$ cat config.mk
export PLATFORM = ihp-sg13g2
export DESIGN_NAME = cpu_mem_responder_flat
export DESIGN_NICKNAME = d
export VERILOG_FILES = /design/src/rtl/cpu_mem_responder_if.sv /design/src/rtl/cpu_mem_responder.sv /design/src/flat_wrapper.sv
export SDC_FILE = /design/constraint.sdc
export NUM_CORES = 2
export LEC_CHECK = 0
export BUFFER_PORTS_ARGS = -buffer_cell sg13g2_buf_2
export CORE_MARGIN = 25
export CORE_UTILIZATION = 40
export DETAILED_ROUTE_END_ITERATION = 6
export PLACE_DENSITY = 0.55
export SLEW_MARGIN = 20
export SYNTH_ARGS = -nofsm -noshare
export SYNTH_HDL_FRONTEND = slang
export SYNTH_SLANG_ARGS = --single-unit
$ cat constraint.sdc
create_clock -name clk -period 1.8 [get_ports clk]
set_input_delay 0.36 -clock clk [delete_from_list [all_inputs] [get_ports clk]]
set_output_delay 0.36 -clock clk [all_outputs]
set_load 0.005 [all_outputs]
$ cat src/rtl/cpu_mem_responder_if.sv
// rtl/cpu_mem_responder_if.sv - data-memory request/response bundle between CPU and responder
interface cpu_mem_responder_if;
  logic        mRD;
  logic        mWR;
  logic [31:0] addr;
  logic [31:0] wdata;
  logic        busy;
  logic        ack;
  logic [31:0] rdata;
  logic        err;

  modport master (output mRD, mWR, addr, wdata, input busy, ack, rdata, err);
  modport slave  (input mRD, mWR, addr, wdata, output busy, ack, rdata, err);
endinterface

$ cat src/rtl/cpu_mem_responder.sv
// rtl/cpu_mem_responder.sv - fixed-latency word memory responder; CPU_MEM_ALIGN_CHECK_EN enables misalignment errors
module cpu_mem_responder #(
  parameter int DEPTH_LOG2 = 6,
  parameter int LATENCY    = 2
) (
  input  logic                clk,
  input  logic                reset,
  cpu_mem_responder_if.slave  bus
);
  localparam int DEPTH = 1 << DEPTH_LOG2;

  typedef enum logic {IDLE, WAIT} state_t;

  state_t                  state, state_nxt;
  logic                    accept, complete, aligned;
  logic [3:0]              cnt;
  logic                    wr_q;
  logic [DEPTH_LOG2-1:0]   idx_q;
  logic [31:0]             wdata_q;
  logic [31:0]             rdata_q;
  logic                    ack_q;
  logic [31:0]             mem [DEPTH];

  always_ff @(posedge clk) begin
    if (!reset) state <= IDLE;
    else        state <= state_nxt;
  end

  always_comb begin
    state_nxt = state;
    accept    = 1'b0;
    complete  = 1'b0;
    case (state)
      IDLE: if (bus.mRD || bus.mWR) begin
        accept    = 1'b1;
        state_nxt = WAIT;
      end
      WAIT: if (cnt == 4'd0) begin
        complete  = 1'b1;
        state_nxt = IDLE;
      end
      default: state_nxt = IDLE;
    endcase
  end

  // Operands are captured only at accept so later bus activity cannot disturb the access.
  always_ff @(posedge clk) begin
    if (!reset) begin
      cnt     <= '0;
      wr_q    <= 1'b0;
      idx_q   <= '0;
      wdata_q <= '0;
      rdata_q <= '0;
      ack_q   <= 1'b0;
      for (int i = 0; i < DEPTH; i++) mem[i] <= '0;
    end else begin
      ack_q <= complete;
      if (accept) begin
        cnt     <= 4'(LATENCY - 1);
        wr_q    <= bus.mWR;
        idx_q   <= bus.addr[DEPTH_LOG2+1:2];
        wdata_q <= bus.wdata;
      end else if (state == WAIT && cnt != 4'd0) begin
        cnt <= cnt - 4'd1;
      end
      if (complete && aligned) begin
        if (wr_q) mem[idx_q] <= wdata_q;
        else      rdata_q    <= mem[idx_q];
      end
    end
  end

`ifdef CPU_MEM_ALIGN_CHECK_EN
  logic [1:0] low_q;
  logic       err_q;
  logic       unused_addr;

  always_ff @(posedge clk) begin
    if (!reset) begin
      low_q <= '0;
      err_q <= 1'b0;
    end else begin
      if (accept) low_q <= bus.addr[1:0];
      err_q <= complete && !aligned;
    end
  end

  assign aligned     = (low_q == 2'b00);
  assign bus.err     = err_q;
  assign unused_addr = ^bus.addr[31:DEPTH_LOG2+2];
`else
  logic unused_addr;

  assign aligned     = 1'b1;
  assign bus.err     = 1'b0;
  assign unused_addr = ^{bus.addr[31:DEPTH_LOG2+2], bus.addr[1:0]};
`endif

  assign bus.busy  = (state == WAIT);
  assign bus.ack   = ack_q;
  assign bus.rdata = rdata_q;
endmodule

$ cat src/flat_wrapper.sv
// flat-port wrapper written by rule: the top's interface ports become plain ports
module cpu_mem_responder_flat 
#(
  parameter int DEPTH_LOG2 = 6,
  parameter int LATENCY    = 2
)
  (clk, reset, bus_mRD, bus_mWR, bus_addr, bus_wdata, bus_busy, bus_ack, bus_rdata, bus_err);
  cpu_mem_responder_if bus_i ();
  input  logic clk;
  input  logic reset;
  input wire logic [$bits(bus_i.mRD)-1:0] bus_mRD;
  input wire logic [$bits(bus_i.mWR)-1:0] bus_mWR;
  input wire logic [$bits(bus_i.addr)-1:0] bus_addr;
  input wire logic [$bits(bus_i.wdata)-1:0] bus_wdata;
  output wire logic [$bits(bus_i.busy)-1:0] bus_busy;
  output wire logic [$bits(bus_i.ack)-1:0] bus_ack;
  output wire logic [$bits(bus_i.rdata)-1:0] bus_rdata;
  output wire logic [$bits(bus_i.err)-1:0] bus_err;
  assign bus_i.mRD = bus_mRD;
  assign bus_i.mWR = bus_mWR;
  assign bus_i.addr = bus_addr;
  assign bus_i.wdata = bus_wdata;
  assign bus_busy = bus_i.busy;
  assign bus_ack = bus_i.ack;
  assign bus_rdata = bus_i.rdata;
  assign bus_err = bus_i.err;
  cpu_mem_responder #(.DEPTH_LOG2(DEPTH_LOG2), .LATENCY(LATENCY)) u_core (.clk(clk), .reset(reset), .bus(bus_i));
endmodule
# ---- Word level (Yosys, flattened, before mapping)
# Memory sizes are Yosys's and may differ from the RTL's. A register that Yosys moved wholly into a read port is not among the register bits.
# Cells that the tools add are included.
dict set report op_classes {
  add_sub_neg 1
  mux 16
  bitwise_logic 3
  n_reduce_logical 9
}
# cell count
set op_table {}
lappend op_table {{$mux 32} 1}
lappend op_table {{$reduce_or 32->1} 1}
lappend op_table {{$mux 1} 13}
lappend op_table {{$mux 6} 1}
lappend op_table {{$logic_not 4->1} 1}
lappend op_table {{$reduce_bool 4->1} 1}
lappend op_table {{$sub 4x1->4 const B} 1}
lappend op_table {{$not 1->1} 3}
lappend op_table {{$pmux 1 s2} 1}
lappend op_table {{$reduce_and 2->1} 1}
lappend op_table {{$reduce_bool 2->1} 1}
lappend op_table {{$reduce_or 2->1} 1}
lappend op_table {{$logic_and 1x1->1} 1}
lappend op_table {{$logic_not 1->1} 1}
lappend op_table {{$logic_or 1x1->1} 1}
dict set report word_totals {
  regBits 45
  ram_bits 2048
  elab_cells 37
  n_memories 1
}
# name words width read_ports rd_clocked_by_memory_dff write_ports line_no
set mem_list {}
lappend mem_list {u_core.mem 64 32 1 1 64 cpu_mem_responder.sv:22} ;# logic [31:0] mem [DEPTH];

# ---- Logic depth before layout (Yosys ltp)
dict set report logic_depth {
  depth_word 8
  depth_mapped 12
}

# ---- Worst setup path before layout
# OpenSTA, ideal clock, no wires.
dict set report synth_timing {
  kind {input-to-reg}
  from {input reset}
  to {memory u_core.mem[28][10]}
  setup_time_ps 127
  arrival_time_ps 1382
  t_required_ps 1673
  slack_ps 290
  cell_stages 11
  path_buffers 5
  cell_sequence {buf_4 -> nor2b_1 -> nand4_1 -> buf_4 -> nand3b_1 -> buf_4 -> nor2_2 -> buf_16 -> buf_16 -> nand2_2 -> o21ai_1}
}
# element line_no
set synth_rtl {}
lappend synth_rtl {{start: declaration} flat_wrapper.sv:10} ;# input logic reset;
lappend synth_rtl {{end: declaration} cpu_mem_responder.sv:22}

==> impl_metrics.json <==
{
  "final_max_slew_viol_count": 0,
  "die_h_um": 741,
  "drtPass1Iterations": 7,
  "finalCritPeriodShare_pct": 103,
  "whs_path_depth": 3,
  "crit_fanout": 7,
  "cp-end-kind": "flip-flop",
  "htree_levels": 6,
  "drc": 0,
  "crit_family": "buffers and inverters",
  "die_area_um2": 550000,
  "path_class": "flip-flop to flip-flop",
  "cts_root_buffer": "buf_16",
  "grt_pass1_wl_mm": 843,
  "routedWlPerCell_um": 45.1,
  "cpMostUsedCell": "buf_8",
  "fmax_mhz": 538,
  "dr_wl_metal3_mm": 291,
  "grt_usage_pct": 14.0,
  "yosysMostFrequentCell": "o21ai_1",
  "synthTopCellsByCount": "2250 x o21ai_1, 2125 x dfrbpq_1, 1841 x nand3_1, 447 x buf_1, 436 x nand2_1",
  "hpwl_mm": 481,
  "relSlewSlack_pct": 79.5,
  "setup-tns-final_ns": -0.393,
  "r2r-start": "u_core.idx_q[0]$_SDFFE_PN0P_",
  "vias_per_cell": 6.73,
  "finalClockSkew_ns": 0.0210,
  "status": "complete, but fails checks",
  "seq_area_frac_synth_pct": 54.4,
  "clockBufferDepth": 4,
  "highest_layer": "Metal5",
  "std_cell_rows": 182,
  "first_iter_violations": 7857,
  "core_area_um2": 475000,
  "routed_wl_mm": 621,
  "fin_crit_ns": 1.86,
  "rsz0062_at_grt": "yes",
  "min_from": "bus_wdata[6]",
  "required_ns": 2.14,
  "violations": "fanout limit, setup timing",
  "syn2layout_area_growth_pct": 28.2,
  "synth_top_area_share_pct": 54.4,
  "worst-path-buf-inv": 4,
  "cts_tree": "built",
  "ios": 103,
  "crit_arrival_ns": 2.20,
  "synthFlopType": "dfrbpq_1",
  "io_buffers": 75,
  "worstHoldPathType": "input port to flip-flop",
  "dp_cells": 13229,
  "clk_latency_ns": 0.47,
  "timing.final.ws_setup_ns": -0.0588,
  "grt_start_max_net_pins": 17,
  "finalHoldViolations": 0,
  "powerDensity_nw_per_um2": 483,
  "drv_fanout": 1,
  "syn_area_um2": 191000,
  "setup_viol": 20,
  "vias": 92738,
  "slowest_stage": "mux4_1",
  "clock-sinks": 2125,
  "synth_area_leaders": "dfrbpq_1 54%, o21ai_1 11%, nand3_1 8.7%",
  "taps": 0,
  "gp_congestion": 0.512,
  "syn_inst": 9942,
  "synth.distinct_cells": 39,
  "cp-start-kind": "flip-flop",
  "yosysTopAreaCell": "dfrbpq_1",
  "maxCapViolations": 0,
  "yosysWarnings": 1,
  "rrSetupSlack_ns": -0.06,
  "p_leak_uw": 16.3,
  "cpPeakStageDelay_ns": 0.34,
  "antenna_cells": 0,
  "overflow": 0,
  "hold_end": "u_core.wdata_q[6]$_SDFFE_PN0P_",
  "reg2regPathDepth": 9,
  "utilization_pct": 51.6,
  "initial_utilization_pct": 40.2,
  "final_cells": 13788,
  "antenna_found_initial": 20,
  "synth.ff_latch_count": 2125,
  "num-nets-final": 13827,
  "path_cells": "buf_8 > buf_16 > buf_8 > buf_1 > mux4_1 > a22oi_1 > and2_1 > and4_2 > a21oi_1",
  "r2r_end": "u_core.bus.rdata[19]$_SDFFE_PN0P_",
  "avgSynthCellArea_um2": 19.2,
  "path_clk_slew_ns": 0.02,
  "drive_gt1_share_pct": 15.9,
  "cts_buffers": 347,
  "drtAntennaViolNets": 0,
  "peakVddDrop_v": 0.0182,
  "drt-metal2-wl_mm": 293,
  "worst_pin_slew_ns": 0.513,
  "wl_metal4_mm": 36.0,
  "grt_pass1_vias": 89361,
  "die_width_um": 741
}
-- flip-flops by register name, summed over array words and instances, names as in the netlist --
| register | flops |
|---|---|
| u_core.mem | 2048 |
| u_core.bus.busy | 1 |
| u_core.bus.rdata | 32 |
| u_core.cnt | 4 |
| u_core.bus.ack | 1 |
| u_core.wdata_q | 32 |
| u_core.wr_q | 1 |
| u_core.idx_q | 6 |
-- cells in the final DEF (no fill, tap or decap), drive strengths merged, types with 27 or more instances in the layout --
master          n
nor2          110
a21o           63
nand2         641
mux4          157
mux2          385
dlygate4sd3    28
and2           59
a22oi         337
nor2b          30
a221oi        203
and4           28
nand2b         64
nor3           27
dfrbpq       2125
inv            48
a21oi         187
buf          2973
tiehi        2125
o21ai        2250
nand3        1841
-- kinds of logic (layout without fill, tap and decap cells) --
| kind of cell | count (synthesis) | in the layout | share of synthesized area [%] |
|---|---|---|---|
| and+or+nand+nor | 2905 | 2905 | 13.7 |
| other | 2 | 2126 | 0.00759 |
| buffers and inverters | 1327 | 3049 | 9.61 |
| AOI/OAI and AO/OA | 3040 | 3040 | 15.4 |
| xor gates and xnor gates | 1 | 1 | 0.00759 |
| DFF | 2125 | 2125 | 54.4 |
| muxes | 542 | 542 | 6.78 |
-- power by group --
part,internal (uW),switching [uW],total [uW]
sequential,64200,132,64300
combinational,3070,4850,7920
clock,30500,15700,46300
-- how the worst max path moves through the flow --
| stage | start | endpoint | slack [ns] | depth (start not counted) |
|---|---|---|---|---|
| after global routing | u_core.idx_q[2]$_SDFFE_PN0P_ | u_core.bus.rdata[12]$_SDFFE_PN0P_ | -0.21 | 11 |
| after detailed placement | u_core.idx_q[2]$_SDFFE_PN0P_ | u_core.bus.rdata[12]$_SDFFE_PN0P_ | -0.44 | 11 |
| final | u_core.idx_q[0]$_SDFFE_PN0P_ | u_core.bus.rdata[19]$_SDFFE_PN0P_ | -0.06 | 9 |
| after CTS | u_core.idx_q[2]$_SDFFE_PN0P_ | u_core.bus.rdata[12]$_SDFFE_PN0P_ | -0.12 | 11 |
| after global placement | u_core.idx_q[2]$_SDFFE_PN0P_ | u_core.bus.rdata[12]$_SDFFE_PN0P_ | -0.50 | 11 |
| after floorplan | reset | u_core.mem[28][10]$_SDFFCE_PN0P_ | 0.29 | 11 |
-- tightest hold or removal path, stage by stage --
cell and delay, ns:
buf_2 0.09, mux2_1 0.12, and2_1 0.07
-- per-stage QoR --
stage | total power (uW) | instance area [um^2] | hold WS, ns | worst slack, ns
after floorplan | 68700 | 207000 | 0.264 | 0.290
after global placement | 71900 | 222000 | 0.274 | -0.498
after detailed placement | 72000 | 222000 | 0.279 | -0.441
after CTS | 118000 | 241000 | 0.00132 | -0.117
after global routing | 120000 | 245000 | 0.00783 | -0.206
final | 118000 | 245000 | 0.209 | -0.0588
-- routing by layer --
layer	vias to the layer above	GRT usage (%)
Metal5	-	0.0531
Metal3	3816	24.2
Metal2	45293	31.6
Metal1	43506	-
Metal4	123	0.932
-- area by class of cell --
type | instances | area (um^2)
fill | 25754 | 230000
sequential | 2125 | 104000
multi-input combinational | 6488 | 69200
timing repair buffer | 2623 | 39000
clock buffer | 378 | 17100
tie | 2126 | 15400
inverter | 48 | 283
-- what timing repair did --
action | 4_1_cts | 5_1_grt
resized for setup | 162 | 333
endpoints found under the setup margin | 1186 | 758
pin swaps | 53 | 180
endpoints found under the hold margin | 28 | 0
setup buffers | 52 | 120
hold buffers | 28 | 0
Note: power is estimated with default switching activity, not from simulation.
